Note: the PDK is modified. The flow below ran on ASAP7 with modified .lib files, in which the cells' delays, pin capacitances and power were randomly rescaled. The results are therefore not those of the original ASAP7. The other PDK files (.lef, .gds, wire RC) are unchanged.

File: src/rtl/pending_write_scoreboard_if.sv
// Register-access stage bundle between decode/writeback and the pending-write scoreboard.
// The master side drives allocate/retire/source requests; the slave side returns stall, busy and error status.
interface pending_write_scoreboard_if #(
    parameter int NUM_REGS  = 8,
    parameter int SEL_WIDTH = 3,
    parameter int NUM_SRC   = 2
);
    logic                           alloc_valid;
    logic [SEL_WIDTH-1:0]           alloc_sel;
    logic                           advance;
    logic                           retire_valid;
    logic [SEL_WIDTH-1:0]           retire_sel;
    logic [NUM_SRC-1:0]             src_valid;
    logic [NUM_SRC*SEL_WIDTH-1:0]   src_sel;
    logic                           flush;
    logic                           stall;
    logic [NUM_REGS-1:0]            busy;
    logic                           underflow_err;

    modport master (
        output alloc_valid, alloc_sel, advance, retire_valid, retire_sel,
               src_valid, src_sel, flush,
        input  stall, busy, underflow_err
    );

    modport slave (
        input  alloc_valid, alloc_sel, advance, retire_valid, retire_sel,
               src_valid, src_sel, flush,
        output stall, busy, underflow_err
    );
endinterface

File: src/rtl/pending_write_scoreboard.sv
// Pending-write scoreboard: one saturating counter per register, decode stall on RAW hazard or counter full.
// Optional same-cycle retire forwarding is enabled with the macro SCOREBOARD_RETIRE_BYPASS_EN.
module pending_write_scoreboard #(
    parameter int NUM_REGS  = 8,
    parameter int SEL_WIDTH = 3,
    parameter int CNT_WIDTH = 4,
    parameter int NUM_SRC   = 2
) (
    input  logic                         clk,
    input  logic                         reset,
    pending_write_scoreboard_if.slave    sb
);

    localparam logic [CNT_WIDTH-1:0] CMAX    = '1;
    localparam logic [CNT_WIDTH-1:0] CNT_ONE = CNT_WIDTH'(1);

    logic [CNT_WIDTH-1:0] r_count [NUM_REGS];
    logic [NUM_REGS-1:0]  r_busy;
    logic                 r_underflow;

    logic [CNT_WIDTH-1:0] w_count_nxt [NUM_REGS];
    logic [NUM_REGS-1:0]  w_alloc_oh;
    logic [NUM_REGS-1:0]  w_retire_oh;
    logic [NUM_REGS-1:0]  w_nonzero;
    logic [NUM_REGS-1:0]  w_is_one;
    logic [NUM_REGS-1:0]  w_is_max;
    logic [NUM_REGS-1:0]  w_dec;
    logic [NUM_REGS-1:0]  w_inc;
    logic [NUM_REGS-1:0]  w_alloc_try;
    logic [NUM_REGS-1:0]  w_bypass;
    logic [NUM_SRC-1:0]   w_src_hit;
    logic                 w_full_hit;
    logic                 w_stall;
    logic                 w_underflow_evt;

    // Selects at or above NUM_REGS decode to an all-zero one-hot, which makes
    // them untracked everywhere below without a separate range compare.
    always_comb begin
        for (int r = 0; r < NUM_REGS; r++) begin
            w_alloc_oh[r]  = (sb.alloc_sel  == SEL_WIDTH'(r));
            w_retire_oh[r] = (sb.retire_sel == SEL_WIDTH'(r));
            w_nonzero[r]   = (r_count[r] != '0);
            w_is_one[r]    = (r_count[r] == CNT_ONE);
            w_is_max[r]    = (r_count[r] == CMAX);
        end
    end

    assign w_dec       = {NUM_REGS{sb.retire_valid}} & w_retire_oh & w_nonzero;
    assign w_alloc_try = {NUM_REGS{sb.alloc_valid & sb.advance}} & w_alloc_oh;

`ifdef SCOREBOARD_RETIRE_BYPASS_EN
    // Forward only the last outstanding write. Any attempted allocation to the
    // same register disables forwarding, which keeps stall free of a loop
    // through the accept term.
    assign w_bypass = w_dec & w_is_one & ~w_alloc_try;
`else
    assign w_bypass = '0;
`endif

    assign w_full_hit = sb.alloc_valid & (|(w_alloc_oh & w_is_max & ~w_dec));

    always_comb begin
        logic [SEL_WIDTH-1:0] v_sel;
        logic [NUM_REGS-1:0]  v_src_oh;
        for (int i = 0; i < NUM_SRC; i++) begin
            v_sel = sb.src_sel[i*SEL_WIDTH +: SEL_WIDTH];
            for (int r = 0; r < NUM_REGS; r++) begin
                v_src_oh[r] = (v_sel == SEL_WIDTH'(r));
            end
            w_src_hit[i] = sb.src_valid[i] & (|(v_src_oh & w_nonzero & ~w_bypass));
        end
    end

    assign w_stall         = w_full_hit | (|w_src_hit);
    assign w_inc           = w_alloc_try & {NUM_REGS{~w_stall}};
    assign w_underflow_evt = sb.retire_valid & (|(w_retire_oh & ~w_nonzero));

    always_comb begin
        for (int r = 0; r < NUM_REGS; r++) begin
            w_count_nxt[r] = r_count[r];
            if (sb.flush) begin
                w_count_nxt[r] = '0;
            end else if (w_inc[r] && !w_dec[r]) begin
                w_count_nxt[r] = r_count[r] + CNT_ONE;
            end else if (w_dec[r] && !w_inc[r]) begin
                w_count_nxt[r] = r_count[r] - CNT_ONE;
            end
        end
    end

    always_ff @(posedge clk or negedge reset) begin
        if (!reset) begin
            for (int r = 0; r < NUM_REGS; r++) begin
                r_count[r] <= '0;
            end
            r_busy      <= '0;
            r_underflow <= 1'b0;
        end else begin
            for (int r = 0; r < NUM_REGS; r++) begin
                r_count[r] <= w_count_nxt[r];
                r_busy[r]  <= (w_count_nxt[r] != '0);
            end
            r_underflow <= sb.flush ? 1'b0 : (r_underflow | w_underflow_evt);
        end
    end

    assign sb.stall         = w_stall;
    assign sb.busy          = r_busy;
    assign sb.underflow_err = r_underflow;

endmodule

File: src/flat_wrapper.sv
// flat-port wrapper written by rule: the top's interface ports become plain ports
module pending_write_scoreboard_flat 
#(
    parameter int NUM_REGS  = 8,
    parameter int SEL_WIDTH = 3,
    parameter int CNT_WIDTH = 4,
    parameter int NUM_SRC   = 2
)
  (clk, reset, sb_alloc_valid, sb_alloc_sel, sb_advance, sb_retire_valid, sb_retire_sel, sb_src_valid, sb_src_sel, sb_flush, sb_stall, sb_busy, sb_underflow_err);
  pending_write_scoreboard_if #(.NUM_REGS(NUM_REGS), .SEL_WIDTH(SEL_WIDTH), .NUM_SRC(NUM_SRC)) sb_i ();
  input  logic clk;
  input  logic reset;
  input wire logic [$bits(sb_i.alloc_valid)-1:0] sb_alloc_valid;
  input wire logic [$bits(sb_i.alloc_sel)-1:0] sb_alloc_sel;
  input wire logic [$bits(sb_i.advance)-1:0] sb_advance;
  input wire logic [$bits(sb_i.retire_valid)-1:0] sb_retire_valid;
  input wire logic [$bits(sb_i.retire_sel)-1:0] sb_retire_sel;
  input wire logic [$bits(sb_i.src_valid)-1:0] sb_src_valid;
  input wire logic [$bits(sb_i.src_sel)-1:0] sb_src_sel;
  input wire logic [$bits(sb_i.flush)-1:0] sb_flush;
  output wire logic [$bits(sb_i.stall)-1:0] sb_stall;
  output wire logic [$bits(sb_i.busy)-1:0] sb_busy;
  output wire logic [$bits(sb_i.underflow_err)-1:0] sb_underflow_err;
  assign sb_i.alloc_valid = sb_alloc_valid;
  assign sb_i.alloc_sel = sb_alloc_sel;
  assign sb_i.advance = sb_advance;
  assign sb_i.retire_valid = sb_retire_valid;
  assign sb_i.retire_sel = sb_retire_sel;
  assign sb_i.src_valid = sb_src_valid;
  assign sb_i.src_sel = sb_src_sel;
  assign sb_i.flush = sb_flush;
  assign sb_stall = sb_i.stall;
  assign sb_busy = sb_i.busy;
  assign sb_underflow_err = sb_i.underflow_err;
  pending_write_scoreboard #(.NUM_REGS(NUM_REGS), .SEL_WIDTH(SEL_WIDTH), .CNT_WIDTH(CNT_WIDTH), .NUM_SRC(NUM_SRC)) u_core (.clk(clk), .reset(reset), .sb(sb_i));
endmodule
File: config.mk
export PLATFORM = asap7
export DESIGN_NAME = pending_write_scoreboard_flat
export DESIGN_NICKNAME = d
export VERILOG_FILES = /design/src/rtl/pending_write_scoreboard_if.sv /design/src/rtl/pending_write_scoreboard.sv /design/src/flat_wrapper.sv
export SDC_FILE = /design/constraint.sdc
export NUM_CORES = 1
export LEC_CHECK = 0
export ABC_CLOCK_PERIOD_IN_PS = 1060
export BC_NLDM_LIB_FILES = /design/modified/asap7sc7p5t_AO_RVT_FF_nldm_211120.lib /design/modified/asap7sc7p5t_INVBUF_RVT_FF_nldm_220122.lib /design/modified/asap7sc7p5t_OA_RVT_FF_nldm_211120.lib /design/modified/asap7sc7p5t_SIMPLE_RVT_FF_nldm_211120.lib /design/modified/asap7sc7p5t_SEQ_RVT_FF_nldm_220123.lib
export BUFFER_PORTS_ARGS = -buffer_cell BUFx2_ASAP7_75t_R
export CORE_ASPECT_RATIO = 0.75
export CORE_UTILIZATION = 40
export CORNER = BC
export DETAILED_ROUTE_END_ITERATION = 16
export PLACE_DENSITY_LB_ADDON = 0.1
export SLEW_MARGIN = 20
export SYNTH_ARGS = -nofsm -noshare
export SYNTH_HDL_FRONTEND = slang
export SYNTH_SLANG_ARGS = --single-unit
export TNS_END_PERCENT = 1
File: constraint.sdc
# times in ps, capacitances in fF
create_clock -name clk -period 1060 [get_ports clk]
set_input_delay 53 -clock clk [delete_from_list [all_inputs] [get_ports clk]]
set_output_delay 53 -clock clk [all_outputs]
set_load 5 [all_outputs]
File: asap7_excerpts/config.mk
# From asap7/config.mk (excerpt)
# The design's config.mk overrides what is set with ?=.
export DONT_USE_CELLS          = *x1p*_ASAP7* *xp*_ASAP7*
export DONT_USE_CELLS          += SDF* ICG*
export PLACE_DENSITY ?= 0.60
export MIN_ROUTING_LAYER       ?= M2
export MIN_CLK_ROUTING_LAYER   ?= M4
export MAX_ROUTING_LAYER       ?= M7
File: asap7_excerpts/tech.lef
# From asap7/lef/asap7_tech_1x_201209.lef (excerpt)
LAYER M1
  TYPE ROUTING ;
  DIRECTION VERTICAL ;
  PITCH 0.036 ;
  WIDTH 0.018 ;
END M1
LAYER M2
  TYPE ROUTING ;
  DIRECTION HORIZONTAL ;
  WIDTH 0.018 ;
  PITCH 0.045 0.036 ;
END M2
LAYER M3
  TYPE ROUTING ;
  DIRECTION VERTICAL ;
  PITCH 0.036 ;
  WIDTH 0.018 ;
END M3
LAYER M4
  TYPE ROUTING ;
  DIRECTION HORIZONTAL ;
  PITCH 0.048 ;
  WIDTH 0.024 ;
END M4
LAYER M5
  TYPE ROUTING ;
  DIRECTION VERTICAL ;
  PITCH 0.048 ;
  WIDTH 0.024 ;
END M5
LAYER M6
  TYPE ROUTING ;
  DIRECTION HORIZONTAL ;
  PITCH 0.064 ;
  WIDTH 0.032 ;
END M6
LAYER M7
  TYPE ROUTING ;
  DIRECTION VERTICAL ;
  PITCH 0.064 ;
  WIDTH 0.032 ;
  TYPE ROUTING ;
  DIRECTION VERTICAL ;
END M7
# From asap7/lef/asap7sc7p5t_28_R_1x_220121a.lef (excerpt)
SITE asap7sc7p5t
  CLASS CORE ;
  SIZE 0.054 BY 0.270 ;
END asap7sc7p5t
File: asap7_excerpts/setRC.tcl
# From asap7/setRC.tcl (excerpt)
# kohm/um and fF/um, for estimates until the routed wires are extracted.
set_layer_rc -layer M2 -resistance 4.62311E-02 -capacitance 1.84542E-01
set_layer_rc -layer M3 -resistance 3.63251E-02 -capacitance 1.53955E-01
set_layer_rc -layer M4 -resistance 2.03083E-02 -capacitance 1.89434E-01
set_layer_rc -layer M5 -resistance 1.93005E-02 -capacitance 1.71593E-01
set_layer_rc -layer M6 -resistance 1.18619E-02 -capacitance 1.76146E-01
set_layer_rc -layer M7 -resistance 1.25311E-02 -capacitance 1.47030E-01
set_wire_rc -signal -resistance 3.23151E-02 -capacitance 1.73323E-01
set_wire_rc -clock -resistance 5.13971E-02 -capacitance 1.44549E-01
File: asap7_excerpts/modified/cells.lib
/* Modified .lib (not the original ASAP7 values) */
/* Excerpt of the modified library that the flow read. Cells: for some kinds of gate, the type with
   the most total area after synthesis (run 1). It also covers part of the worst setup path after
   synthesis (run 1). Delay tables are given for some arcs of that path, cut to the rows and columns
   near its slews and loads. Of an arc's conditions, only those that set its delay on the path are
   kept. Further tables are examples, with their first few index points only. All files have the
   units and conditions of the first. Everything else is left out. */
/* /design/modified/asap7sc7p5t_AO_RVT_FF_nldm_211120.lib (modified) */
library (asap7sc7p5t_AO_RVT_FF_nldm_211120) {
  delay_model : table_lookup;
  capacitive_load_unit (1,ff);
  leakage_power_unit : "1pW";
  time_unit : "1ps";
  voltage_unit : "1V";
  input_threshold_pct_fall : 50;
  input_threshold_pct_rise : 50;
  nom_voltage : 0.77;
  output_threshold_pct_fall : 50;
  output_threshold_pct_rise : 50;
  slew_lower_threshold_pct_fall : 10;
  slew_lower_threshold_pct_rise : 10;
  slew_upper_threshold_pct_fall : 90;
  slew_upper_threshold_pct_rise : 90;
  lu_table_template (delay_template_7x7_x1) {
    variable_1 : input_net_transition;
    variable_2 : total_output_net_capacitance;
  }
  cell (AO21x1_ASAP7_75t_R) {
    area : 0.08748;
    leakage_power () {
      value : 50.0292;
    }
    pin (Y) {
      direction : output;
      function : "(A1 * A2) + (B)";
      max_capacitance : 46.08;
      timing () {
        related_pin : "A1";
        timing_sense : positive_unate;
        timing_type : combinational;
        cell_rise (delay_template_7x7_x1) {
          index_1 ("5, 10, 20");
          index_2 ("0.72, 1.44");
          values ( \
            "14.2744, 16.9077", \
            "15.2908, 17.9284", \
            "16.9736, 19.6594" \
          );
        }
      }
    }
    pin (A1) {
      direction : input;
      capacitance : 0.644808;
    }
    pin (A2) {
      direction : input;
      capacitance : 0.65954;
    }
    pin (B) {
      direction : input;
      capacitance : 0.659842;
    }
  }
}
/* /design/modified/asap7sc7p5t_INVBUF_RVT_FF_nldm_220122.lib (modified) */
library (asap7sc7p5t_INVBUF_RVT_FF_nldm_211120) {
  lu_table_template (delay_template_7x7_x1) {
    variable_1 : input_net_transition;
    variable_2 : total_output_net_capacitance;
  }
  cell (BUFx2_ASAP7_75t_R) {
    area : 0.0729;
    leakage_power () {
      value : 51.3174;
    }
    pin (Y) {
      direction : output;
      function : "A";
      max_capacitance : 92.16;
      timing () {
        related_pin : "A";
        timing_sense : positive_unate;
        timing_type : combinational;
        cell_rise (delay_template_7x7_x1) {
          index_1 ("5, 10, 20");
          index_2 ("1.44, 2.88, 5.76");
          values ( \
            "14.8863, 17.5691, 22.3264", \
            "16.675, 19.351, 24.1112", \
            "19.8449, 22.5042, 27.2523" \
          );
        }
      }
    }
    pin (A) {
      direction : input;
      capacitance : 0.848252;
    }
  }
  cell (INVx1_ASAP7_75t_R) {
    area : 0.04374;
    leakage_power () {
      value : 23.8098;
    }
    pin (Y) {
      direction : output;
      function : "!A";
      max_capacitance : 46.08;
      timing () {
        related_pin : "A";
        timing_sense : negative_unate;
        timing_type : combinational;
        cell_rise (delay_template_7x7_x1) {
          index_1 ("5, 10");
          index_2 ("0.72, 1.44");
          values ( \
            "4.99362, 6.89237", \
            "6.41468, 8.50924" \
          );
        }
      }
    }
    pin (A) {
      direction : input;
      capacitance : 0.676879;
    }
  }
}
/* /design/modified/asap7sc7p5t_OA_RVT_FF_nldm_211120.lib (modified) */
library (asap7sc7p5t_OA_RVT_FF_nldm_211120) {
  lu_table_template (delay_template_7x7_x1) {
    variable_1 : input_net_transition;
    variable_2 : total_output_net_capacitance;
  }
  power_lut_template (power_template_7x7_x1) {
    variable_1 : input_transition_time;
    variable_2 : total_output_net_capacitance;
  }
  cell (OA21x2_ASAP7_75t_R) {
    area : 0.10206;
    leakage_power () {
      value : 116.025;
    }
    pin (Y) {
      direction : output;
      function : "(A1 * B) + (A2 * B)";
      max_capacitance : 92.16;
      timing () {
        related_pin : "B";
        timing_sense : positive_unate;
        timing_type : combinational;
        when : "(A1 * A2)";
        cell_fall (delay_template_7x7_x1) {
          index_1 ("10, 20, 40");
          index_2 ("1.44, 2.88");
          values ( \
            "18.6585, 21.3752", \
            "22.6944, 25.4603", \
            "28.7165, 31.6026" \
          );
        }
      }
      internal_power () {
        related_pin : "B";
        when : "(!A1 * A2)";
        rise_power (power_template_7x7_x1) {
          index_1 ("5, 10, 20");
          index_2 ("1.44, 2.88");
          values ( \
            "0.240999, 0.252152", \
            "0.23445, 0.244863", \
            "0.229171, 0.236623" \
          );
        }
      }
    }
    pin (A1) {
      direction : input;
      capacitance : 0.927536;
    }
    pin (A2) {
      direction : input;
      capacitance : 0.972735;
    }
    pin (B) {
      direction : input;
      capacitance : 0.954481;
    }
  }
}
/* /design/modified/asap7sc7p5t_SIMPLE_RVT_FF_nldm_211120.lib (modified) */
library (asap7sc7p5t_SIMPLE_RVT_FF_nldm_250407) {
  lu_table_template (delay_template_7x7) {
    variable_1 : input_net_transition;
    variable_2 : total_output_net_capacitance;
  }
  power_lut_template (power_template_7x7) {
    variable_1 : input_transition_time;
    variable_2 : total_output_net_capacitance;
  }
  cell (AND2x2_ASAP7_75t_R) {
    area : 0.08748;
    cell_leakage_power : 77.6811;
    leakage_power () {
      value : 77.6811;
    }
    pin (Y) {
      direction : output;
      function : "(A * B)";
      max_capacitance : 92.16;
      internal_power () {
        related_pin : "B";
        rise_power (power_template_7x7) {
          index_1 ("5, 10, 20");
          index_2 ("1.44, 2.88");
          values ( \
            "0.65832, 0.680304", \
            "0.648366, 0.667582", \
            "0.635838, 0.647724" \
          );
        }
      }
    }
    pin (A) {
      direction : input;
      capacitance : 0.559872;
    }
    pin (B) {
      direction : input;
      capacitance : 0.571241;
    }
  }
  cell (AND4x1_ASAP7_75t_R) {
    area : 0.10206;
    pin (Y) {
      direction : output;
      function : "(A * B * C * D)";
      max_capacitance : 46.08;
      timing () {
        related_pin : "D";
        timing_sense : positive_unate;
        timing_type : combinational;
        cell_fall (delay_template_7x7) {
          index_1 ("5, 10");
          index_2 ("2.88, 5.76");
          values ( \
            "29.0898, 40.383", \
            "31.9284, 43.2277" \
          );
        }
      }
    }
    pin (A) {
      direction : input;
      capacitance : 0.651014;
    }
    pin (B) {
      direction : input;
      capacitance : 0.60772;
    }
    pin (C) {
      direction : input;
      capacitance : 0.60599;
    }
    pin (D) {
      direction : input;
      capacitance : 0.623755;
    }
  }
  cell (NAND2x1_ASAP7_75t_R) {
    area : 0.08748;
    cell_leakage_power : 35.0509;
    leakage_power () {
      value : 35.0509;
    }
    pin (Y) {
      direction : output;
      function : "(!A) + (!B)";
      max_capacitance : 46.08;
      timing () {
        related_pin : "B";
        timing_sense : negative_unate;
        timing_type : combinational;
        cell_rise (delay_template_7x7) {
          index_1 ("20, 40");
          index_2 ("1.44, 2.88, 5.76, 11.52");
          values ( \
            "16.05, 21.581, 31.273, 50.3744", \
            "21.2375, 28.4986, 39.8581, 59.0661" \
          );
        }
      }
    }
    pin (A) {
      direction : input;
      capacitance : 1.12214;
    }
    pin (B) {
      direction : input;
      capacitance : 1.12377;
    }
  }
  cell (NOR2x1_ASAP7_75t_R) {
    area : 0.08748;
    cell_leakage_power : 23.3952;
    leakage_power () {
      value : 23.3952;
    }
    pin (Y) {
      direction : output;
      function : "(!A * !B)";
      max_capacitance : 46.08;
      timing () {
        related_pin : "A";
        timing_sense : negative_unate;
        timing_type : combinational;
        cell_rise (delay_template_7x7) {
          index_1 ("5, 10");
          index_2 ("0.72, 1.44, 2.88");
          values ( \
            "6.79579, 8.68784, 12.3885", \
            "8.01646, 9.9689, 13.688" \
          );
        }
      }
    }
    pin (A) {
      direction : input;
      capacitance : 1.547;
    }
    pin (B) {
      direction : input;
      capacitance : 1.56795;
    }
  }
  cell (OR3x1_ASAP7_75t_R) {
    area : 0.08748;
    cell_leakage_power : 55.3331;
    leakage_power () {
      value : 55.3331;
    }
    pin (Y) {
      direction : output;
      function : "(A) + (B) + (C)";
      max_capacitance : 46.08;
      timing () {
        related_pin : "B";
        timing_sense : positive_unate;
        timing_type : combinational;
        cell_fall (delay_template_7x7) {
          index_1 ("20, 40, 80");
          index_2 ("0.72, 1.44");
          values ( \
            "39.3309, 43.8034", \
            "45.4781, 50.0978", \
            "55.0322, 59.878" \
          );
        }
      }
    }
    pin (A) {
      direction : input;
      capacitance : 0.823656;
    }
    pin (B) {
      direction : input;
      capacitance : 0.772616;
    }
    pin (C) {
      direction : input;
      capacitance : 0.814298;
    }
  }
  cell (TIEHIx1_ASAP7_75t_R) {
    area : 0.04374;
    cell_leakage_power : 0.415126;
    leakage_power () {
      value : 0.415126;
    }
    pin (H) {
      direction : output;
      function : "1";
    }
  }
  cell (XNOR2x2_ASAP7_75t_R) {
    area : 0.16038;
    cell_leakage_power : 152.821;
    leakage_power () {
      value : 152.821;
    }
    pin (Y) {
      direction : output;
      function : "(A * B) + (!A * !B)";
      max_capacitance : 92.16;
    }
    pin (A) {
      direction : input;
      capacitance : 1.51514;
    }
    pin (B) {
      direction : input;
      capacitance : 1.42008;
    }
  }
  cell (XOR2x2_ASAP7_75t_R) {
    area : 0.16038;
    pin (Y) {
      direction : output;
      function : "(A * !B) + (!A * B)";
      max_capacitance : 92.16;
      timing () {
        related_pin : "A";
        timing_sense : non_unate;
        timing_type : combinational;
        cell_fall (delay_template_7x7) {
          index_1 ("20, 40, 80, 160");
          index_2 ("1.44, 2.88");
          values ( \
            "33.7978, 37.4868", \
            "41.5597, 45.3624", \
            "52.5388, 56.5042", \
            "68.114, 72.4955" \
          );
        }
      }
    }
    pin (A) {
      direction : input;
      capacitance : 1.39416;
    }
    pin (B) {
      direction : input;
      capacitance : 1.51444;
    }
  }
}
/* /design/modified/asap7sc7p5t_SEQ_RVT_FF_nldm_220123.lib (modified) */
library (asap7sc7p5t_SEQ_RVT_FF_nldm_220123) {
  lu_table_template (delay_template_7x7) {
    variable_1 : input_net_transition;
    variable_2 : total_output_net_capacitance;
  }
  power_lut_template (passive_power_template_7x1) {
    variable_1 : input_transition_time;
  }
  cell (DFFASRHQNx1_ASAP7_75t_R) {
    area : 0.37908;
    leakage_power () {
      value : 144.91;
    }
    pin (QN) {
      direction : output;
      function : "IQN";
      max_capacitance : 46.08;
      timing () {
        related_pin : "CLK";
        timing_sense : non_unate;
        timing_type : rising_edge;
        cell_fall (delay_template_7x7) {
          index_1 ("5, 10");
          index_2 ("5.76, 11.52");
          values ( \
            "98.1184, 125.151", \
            "100.789, 127.821" \
          );
        }
      }
    }
    pin (CLK) {
      direction : input;
      capacitance : 0.588688;
      internal_power () {
        when : "(!D * !RESETN * !SETN * !QN)";
        rise_power (passive_power_template_7x1) {
          index_1 ("5, 10, 20");
          values ( \
            "0.284325, 0.280211, 0.276226" \
          );
        }
      }
    }
    pin (D) {
      direction : input;
      capacitance : 0.729412;
    }
    pin (RESETN) {
      direction : input;
      capacitance : 0.939404;
    }
    pin (SETN) {
      direction : input;
      capacitance : 1.36242;
    }
    ff (IQN,IQNN) {
      clear : "!SETN";
      clocked_on : "CLK";
      next_state : "!D";
      preset : "!RESETN";
    }
  }
}
Results with the modified .lib:
== Word level (Yosys, flattened, before mapping) ==
Index checks and enable logic that the tools add are counted.
Storage, ports and cells
  register bits after elaboration: 41
  input port bits: 20
Cells by class
  bitwise gates (word level): 19
  muxes and demuxes: 25
  reduce and logical (&&, ||, !) cells: 57
  eq/ne operators: 36
  add/subtract/negate cells: 16
Operators with widths (number)
  $mux W4: 24
  $and A8 B8 Y8: 9
  $reduce_bool A4 Y1: 16
  $eq A3 B3 Y1 const B: 16
  $add A4 B1 Y4 const B: 8
  $eq A4 B4 Y1 const B: 8
  $reduce_or A8 Y1: 4
  $sub A4 B1 Y4 const B: 8
  $eq A3 B2 Y1 const B: 8
  $logic_and A1 B1 Y1: 16
  $logic_not A1 Y1: 16
  $not A8 Y8: 2
  $eq A3 B1 Y1 const B: 4
  $logic_not A3 Y1: 4
  $and A1 B1 Y1: 5
  $or A1 B1 Y1: 2
  $reduce_or A2 Y1: 1
  $mux W1: 1
  $not A1 Y1: 1

== Logic depth before layout (Yosys ltp) ==
Gate-level depths: netlist (run 1).
  depth after elaboration: 16
  gate-level depth with buffers: 11

== Least setup slack after synthesis (run 1) ==
OpenSTA, ideal clock, no wires.
  kind: reg-to-reg
  start point: register u_core.r_count[1] in the netlist's numbering
  end point: register u_core.r_busy[4] (netlist: u_core.sb.busy[4])
  arrival time: 509.5 ps
  setup slack: 536.6 ps
  buffers on the path: 0
  stages on the path, launching flop included: 10
  data required time: 1046.1 ps
  cell sequence: DFFASRHQNx1 OR3x1 OR5x2 OA21x2 AND4x1 AND5x1 NAND2x1 XOR2x2 AND2x2 OR4x1
RTL lines
  start, declared: line pending_write_scoreboard.sv:17  | logic [CNT_WIDTH-1:0] r_count [NUM_REGS];
  start signal, assigned by index: line pending_write_scoreboard.sv:100  | r_count[r] <= w_count_nxt[r];
  end signal, assigned by index: line pending_write_scoreboard.sv:101  | r_busy[r] <= (w_count_nxt[r] != '0);
  end, declared: line pending_write_scoreboard.sv:18  | logic [NUM_REGS-1:0] r_busy;

== Use of the excerpt's cells after synthesis (run 1) ==
Cells by type
  DFFASRHQNx1: number 41, area 15.542 um2
  AND2x2: number 29, area 2.537 um2
  OA21x2: number 22, area 2.245 um2
  AO21x1: number 24, area 2.100 um2
  NOR2x1: number 24, area 2.100 um2
  XNOR2x2: number 12, area 1.925 um2
  AND4x1: number 18, area 1.837 um2
  OR3x1: number 21, area 1.837 um2
  INVx1: number 40, area 1.750 um2
  NAND2x1: number 17, area 1.487 um2
  BUFx2: number 15, area 1.094 um2
  XOR2x2: number 3, area 0.481 um2
  TIEHIx1: number 1, area 0.044 um2
  other types (24): number 131, area 15.848 um2
  all cells: number 398, area 50.826 um2

== Slew, load and delay along the worst setup path after synthesis (run 1) ==
OpenSTA, ideal clock, no wires.
Start of the path
  kind: reg-to-reg
  launch clock arrival: 0.0 ps
Arc by arc
  DFFASRHQNx1: arc CLK to QN, edge in and out rise to fall, input transition 0.0 ps, fanout 8, load capacitance 6.82 fF, arc delay 100.4 ps, arrival at the output 100.4 ps
  OR3x1: arc B to Y, edge in and out fall to fall, input transition 78.9 ps, fanout 2, load capacitance 1.43 fF, arc delay 59.5 ps, arrival at the output 160.0 ps
  OR5x2: arc E to Y, edge in and out fall to fall, input transition 23.8 ps, fanout 2, load capacitance 3.01 fF, arc delay 79.4 ps, arrival at the output 239.4 ps
  OA21x2: arc B to Y, edge in and out fall to fall, input transition 33.2 ps, fanout 1, load capacitance 0.61 fF, arc delay 25.0 ps, arrival at the output 264.4 ps
  AND4x1: arc D to Y, edge in and out fall to fall, input transition 9.1 ps, fanout 7, load capacitance 4.55 fF, arc delay 38.0 ps, arrival at the output 302.4 ps
  AND5x1: arc C to Y, edge in and out fall to fall, input transition 40.5 ps, fanout 5, load capacitance 3.66 fF, arc delay 54.6 ps, arrival at the output 356.9 ps
  NAND2x1: arc B to Y, edge in and out fall to rise, input transition 34.8 ps, fanout 6, load capacitance 5.48 fF, arc delay 36.6 ps, arrival at the output 393.5 ps
  XOR2x2: arc A to Y, edge in and out rise to fall, input transition 54.2 ps, fanout 1, load capacitance 0.57 fF, arc delay 43.1 ps, arrival at the output 436.6 ps
  AND2x2: arc B to Y, edge in and out fall to fall, input transition 11.1 ps, fanout 2, load capacitance 1.50 fF, arc delay 26.6 ps, arrival at the output 463.2 ps
  OR4x1: arc C to Y, edge in and out fall to fall, input transition 13.1 ps, fanout 1, load capacitance 0.73 fF, arc delay 46.3 ps, arrival at the output 509.5 ps
End of the path
  arrival time: 509.5 ps
  data required time: 1046.1 ps
  setup slack: 536.6 ps

Results with the modified .lib:
==> flow_summary_export.csv, run 1 <==
group,metric,value,unit
setup_path,end_kind,"register",
clock_tree,clkTransAtPathRegs,25,ps
logic_synthesis,synth_flop_cell,"DFFASRHQNx1",
clock_tree,cts_buffer_depth,2,
setup_path,critPathTopFamily,"simple AND/OR/NAND/NOR gates",
clock_tree,htreeDepth,2,
logic_synthesis,synth.distinct_cells,37,
global_route,overflow,0,
global_route,first_global_vias,3574,
clock_tree,holdBufCountCts,0,
drt,drtPass1Iterations,4,
timing,worst_slew_margin_rel,0.3750,
setup_path,cp.required,1094,ps
timing,setup_violations,0,
drt,drtIter0Drc,106,
timing,finalHoldViolations,0,
drt,wire_per_inst,2.053,um
pwr,p_leak,24.13,nW
timing,final-max-slew-violation-count,0,
setup_path,critPathKind,"register to register",
placement,gp_congestion,0.5692,
finish,syn2layout_area_growth,10.67,%
global_route,grt_pass1_wl,1750,um
clock_tree,cts_made_buffers,5,
pwr,power.density,1712,nW/um^2
global_route,grtUsageTotal,0.07571,
clock_tree,cts_setup_buffers,0,
logic_synthesis,post_synth.cell_area_avg,0.1277,um^2
setup_path,cp.arrival,607,ps
pwr,ir_worst_vdd,0.5434,mV
timing,min_period,572.5,ps
finish,antenna_cells,0,
setup_path,cp_cell_sequence,"AND2x2 > AND3x1 > OAI22x1 > AO221x1 > AO22x1 > OR4x1 > OR4x1 > AOI221x1 > AO221x1",
timing,finalCritPeriodShare,0.5401,
floorplan,die_area,176.6,um^2
placement,portBuffers,29,
global_route,grt_max_degree,42,
placement,dpl.hpwl,818.8,um
logic_synthesis,synthAdderAreaFrac,0,
logic_synthesis,ys_warn_count,1,
timing,max_freq,1747,MHz
logic_synthesis,synth_area,50.83,um^2
timing,fin_setup_tns,0,ps
floorplan,initial_core_util,0.4150,
logic_synthesis,ys_seq_elements,41,
timing,grt_setup_unrepaired,"no",
setup_path,critPathMaxStageDelay,117,ps
floorplan,io_pins,30,
floorplan,coreArea,122.5,um^2
clock_tree,tritoncts,"built",
logic_synthesis,synth_cells,398,
setup_path,cp_slowest_cell,"DFFASRHQNx1",
floorplan,die_w,15.02,um
finish,drive_above_1_share,0.2789,
setup_path,startpoint_type,"register",
timing,worst_pin_slew,200.0,ps
drt,via_per_inst,7.531,
logic_synthesis,synth_comb_area_leader,"simple AND/OR/NAND/NOR gates",
job,drv_cap,0,
clock_tree,cts-root-buf,"BUFx4",
logic_synthesis,yosys.area_share.simple,0.3520,
floorplan,row_count,35,
floorplan,die_h,11.76,um
drt,drt-total-wl,1086,um
logic_synthesis,synth-xor-area-share,0.04733,
drt,ant_nets,0,
clock_tree,clock_latency,53,ps
logic_synthesis,synth_compound_area_frac,0.2364,
drt,drc,0,
drt,vias,3984,
logic_synthesis,async_reset_ff_frac,1.000,
timing,clock_skew,3.609,ps
status,status,"finished clean",
finish,fin_nets,478,
logic_synthesis,yosysSeqAreaShare,0.3058,
setup_path,cp_num_buf_inv,0,
finish,fin_util,0.4593,
setup_path,critPathMaxFanout,11,
clock_tree,cts_resized,0,
worst_hold_path,hp-class,"input port to async pin",
clock_tree,numClockSinks,41,
[cells in the final DEF, fill, tap and decap left out, types with 3 or more instances in the layout]
master / n
OA211x2: 7
AND4x1: 18
NOR2x1: 24
BUFx2: 29
NOR3x1: 7
OAI21x1: 10
AOI21x1: 8
OR2x2: 10
AOI211x1: 9
INVx1: 41
OR3x1: 21
AND5x1: 11
AND2x2: 29
AO221x1: 4
XOR2x2: 3
AO21x1: 24
OR5x1: 3
NAND2x1: 17
TIEHIx1: 41
XNOR2x2: 12
OR4x1: 17
OA21x2: 22
BUFx4: 5
DFFASRHQNx1: 41
AND3x1: 26
[flip-flops by register name (all words and copies together) (netlist names)]
name / cells
u_core.r_count: 32
u_core.sb.busy: 8
u_core.sb.underflow_err: 1
[Yosys cell counts, types with 2 or more instances]
cell type    number  area (um^2)
DFFASRHQNx1      41        15.54
INVx1            40        1.750
AND2x2           29        2.537
AND3x1           26        2.274
AO21x1           24        2.100
NOR2x1           24        2.100
OA21x2           22        2.245
OR3x1            21        1.837
AND4x1           18        1.837
NAND2x1          17        1.487
OR4x1            17        1.735
BUFx2            15        1.094
XNOR2x2          12        1.925
AND5x1           11        1.283
OAI21x1          10        1.166
OR2x2            10       0.8748
AOI211x1          9        1.575
AOI21x1           8       0.9331
NOR3x1            7        1.123
OA211x2           7       0.8165
AO221x1           4       0.5832
OR5x1             3       0.3499
XOR2x2            3       0.4811
AO211x2           2       0.4666
AO31x2            2       0.4666
AO32x1            2       0.2333
NAND3x1           2       0.3208
OA22x2            2       0.2916
OAI22x1           2       0.2916
[through the flow]
stage | cell area (um^2) | instances | total power, mW | hold WS [ps] | setup slack [ps]
2_1_floorplan | 52.58 | 438 | 0.05549 | 23.59 | 536.6
3_3_place_gp | 55.55 | 521 | 0.06185 | 75.33 | 491.0
3_5_place_dp | 55.55 | 521 | 0.06195 | 75.44 | 483.0
4_1_cts | 56.25 | 529 | 0.09734 | 11.72 | 489.7
5_1_grt | 56.25 | 529 | 0.1005 | 11.70 | 471.4
6_report | 56.25 | 529 | 0.09628 | 8.272 | 487.5
[layer usage]
| metal | part of all wire | GRT usage | wire, um | vias up |
|---|---|---|---|---|
| M1 | - | - | - | 1529 |
| M2 | 0.42 | 0.1825 | 456 | 2236 |
| M3 | 0.48 | 0.1502 | 521 | 191 |
| M4 | 0.071 | 0.02001 | 77 | 28 |
| M5 | 0.029 | 0.01569 | 31 | 0 |
| M6 | 0 | 0 | 0 | 0 |
| M7 | 0 | 0 | 0 | - |
[power breakdown]
| part | internal, mW | leakage, nW | total, mW | switching (mW) |
|---|---|---|---|---|
| clock | 0.0123 | 0.308 | 0.0352 | 0.0229 |
| sequential | 0.0293 | 3.13 | 0.0309 | 0.00161 |
| combinational | 0.0108 | 20.7 | 0.0301 | 0.0193 |
[worst paths after layout]
path / start / to / slack, ps / cells past startpoint
worst max-delay path: u_core.r_count[21]$_DFF_PN0_ / u_core.sb.busy[2]$_DFF_PN0_ / 488 / 9
worst min-delay path: reset / u_core.sb.busy[5]$_DFF_PN0_ / 8 / 1
worst max register to register: u_core.r_count[21]$_DFF_PN0_ / u_core.sb.busy[2]$_DFF_PN0_ / 488 / 9
worst min register to register: u_core.sb.underflow_err$_DFF_PN0_ / u_core.sb.underflow_err$_DFF_PN0_ / 79 / 2
max in group asynchronous: reset / u_core.r_count[17]$_DFF_PN0_ / 1006 / 1
min in group clk: sb_flush / u_core.r_count[28]$_DFF_PN0_ / 28 / 2
[logic make-up after synthesis]
group	Yosys count
and+or+nand+nor	186
other	1
xor gates and xnor gates	15
buffers and inverters	56
AOI/OAI and AO/OA	99
DFF	41
[cell type report]
cell class,count,area [um^2]
Inverter,40,1.750
Clock buffer,5,0.5103
Tie cell,41,1.793
Sequential cell,41,15.54
Multi-Input combinational cell,300,32.31
Timing Repair Buffer,29,2.114
Fill cell,662,66.22
Tap cell,70,2.041
Clock inverter,3,0.1895
No activity file was read; power rests on OpenSTA's default activity.
==> inputs of run 2 (changes only) <==
- ABC_CLOCK_PERIOD_IN_PS: 1060 -> 510
- clock period: 1060 -> 510 ps (I/O delays scaled with it)
Results with the modified .lib:
==> run 2 against run 1 <==
The run now ends with hold timing unresolved. Final cell count is 7.2% higher. Sequential power up 100%. Final area rose by 7.0%. Count of clock-buffer cells in the layout is the same. Utilization increased by 3.2 points. Via count grew 4.6%. Setup slack got worse by 480 ps. First-iteration DRC count rose by 28%. Maximum frequency increased by 15%. Largest power group is now combinational cells. Highest routed layer unchanged.
==> flow_summary_export.csv, run 2 (same netlist as run 1, synthesis figures left out) <==
group,metric,value,unit
drt,drc,0,
clock_tree,cts-root-buf,"BUFx4",
global_route,grtUsageTotal,0.08129,
floorplan,io_pins,30,
clock_tree,cts_buffer_depth,2,
job,drv_cap,0,
clock_tree,cts_made_buffers,5,
finish,largest_reg_flops,32,
setup_path,cp_slowest_cell,"OR5x2",
setup_path,cp.required,554,ps
timing,worst_slew_margin_rel,0.4236,
drt,ant_nets,0,
finish,layout_common_cells,"INVx1 (43), DFFASRHQNx1 (41), TIEHIx1 (41)",
setup_path,cp_cell_sequence,"OR3x1 > OR5x2 > OA21x2 > AND4x2 > AND5x2 > NAND2x1 > XOR2x2 > AND2x2 > OR4x1",
timing,final-max-slew-violation-count,0,
clock_tree,tritoncts,"built",
finish,fill_cells,669,
finish,multiInputGateArea,32.91,um^2
timing,whs,-1.343,ps
timing,finalHoldViolations,2,
clock_tree,clkTransAtPathRegs,23,ps
placement,dpl-instance-area,59.15,um^2
global_route,first_global_vias,3710,
status,violations,"hold timing",
drt,m3WireLength,520,um
finish,final_common_cell,"INVx1",
setup_path,critPathMaxFanout,7,
timing,fin_setup_tns,0,ps
clock_tree,clock_latency,53,ps
status,status,"finished, violations left",
global_route,grt_max_degree,42,
finish,design_area,60.19,um^2
drt,via_per_inst,7.353,
worst_hold_path,hp-class,"input port to async pin",
timing,max_freq,2000,MHz
setup_path,cp_num_buf_inv,0,
drt,top_layer,"M5",
drt,dr_wl_m4,95,um
clock_tree,cts_setup_buffers,0,
global_route,overflow,0,
clock_tree,numClockSinks,41,
timing,finalCritPeriodShare,0.9803,
placement,portBuffers,29,
finish,antenna_cells,0,
placement,dpl.hpwl,901.2,um
floorplan,die_h,11.76,um
pwr,p_total,0.2031,mW
drt,wl_m2,526,um
finish,fin_nets,516,
timing,setup_violations,0,
global_route,grt_pass1_wl,1859,um
pwr,power.density,3375,nW/um^2
floorplan,initial_core_util,0.4150,
timing,worst_pin_slew,184.4,ps
pwr,p_leak,27.16,nW
timing,grt_setup_unrepaired,"no",
setup_path,critPathMaxStageDelay,83,ps
finish,syn2layout_area_growth,18.42,%
floorplan,coreArea,122.5,um^2
pwr,ir_worst_vdd,1.077,mV
finish,drive_above_1_share,0.3400,
finish,top_register,"u_core.r_count",
drt,drtPass1Iterations,3,
setup_path,startpoint_type,"register",
finish,register_area,15.54,um^2
floorplan,row_count,35,
floorplan,die_w,15.02,um
drt,drt-total-wl,1161,um
setup_path,cp.arrival,544,ps
drt,drtIter0Drc,136,
drt,vias,4169,
setup_path,end_kind,"register",
timing,clock_skew,3.640,ps
setup_path,critPathTopFamily,"simple AND/OR/NAND/NOR gates",
floorplan,die_area,176.6,um^2
placement,gp_congestion,0.5907,
timing,min_period,500.0,ps
clock_tree,htreeDepth,2,
setup_path,critPathKind,"register to register",
drt,wire_per_inst,2.048,um
run 2: cell count changes in the layout (fill, tap and decap cells not counted):
cell,before,now
AND4x1,18,17
AND4x2,0,1
AND5x1,11,8
AND5x2,0,3
BUFx2,29,32
BUFx3,0,33
BUFx6f,0,2
INVx1,41,43
INVx2,1,0
INVx4,1,0
NAND2x1,17,16
NAND2x2,0,1
run 2: final timing paths:
| check | start | end | cells past startpoint | slack [ps] |
|---|---|---|---|---|
| min in group clk | sb_flush | u_core.r_count[28]$_DFF_PN0_ | 3 | 11 |
| worst max-delay path | u_core.r_count[1]$_DFF_PN0_ | u_core.sb.busy[4]$_DFF_PN0_ | 9 | 10 |
| worst min register to register | u_core.sb.underflow_err$_DFF_PN0_ | u_core.sb.underflow_err$_DFF_PN0_ | 2 | 79 |
| worst max register to register | u_core.r_count[1]$_DFF_PN0_ | u_core.sb.busy[4]$_DFF_PN0_ | 9 | 10 |
| max in group asynchronous | reset | u_core.sb.busy[5]$_DFF_PN0_ | 3 | 435 |
| worst min-delay path | reset | u_core.sb.busy[4]$_DFF_PN0_ | 2 | -1 |
run 2: area by class of cell:
type,instances,share of cell area
inverter,40,0.02907
clock buffer,5,0.008479
clock inverter,3,0.002180
timing repair buffer,67,0.09157
sequential,41,0.2582
tap,70,0.03391
tie,41,0.02980
multi-input combinational,300,0.5468
run 2: power breakdown:
part,total [mW],switching (mW),internal [mW]
Combinational,0.0704,0.0437,0.0267
Sequential,0.0630,0.00206,0.0610
Clock,0.0697,0.0450,0.0247
run 2: routing by layer:
layer / up-vias / global-route usage
M7: - / 0
M4: 20 / 0.01845
M2: 2324 / 0.2148
M5: 0 / 0.01331
M1: 1605 / -
M6: 0 / 0
M3: 220 / 0.1500
run 2: timing repair:
item	in CTS	in global routing
hold buffers	3	0
hold endpoints to repair	43	0
resized for setup	0	1
endpoints found under the setup margin	0	1
run 2: stage by stage:
stage,setup slack (ps),util,std cells
finish,10.03,0.4914,567
global route,0.2244,0.4914,567
CTS,15.12,0.4900,567
detailed placement,20.89,0.4830,556
global placement,21.28,0.4830,556
floorplan,-1.643,-,438
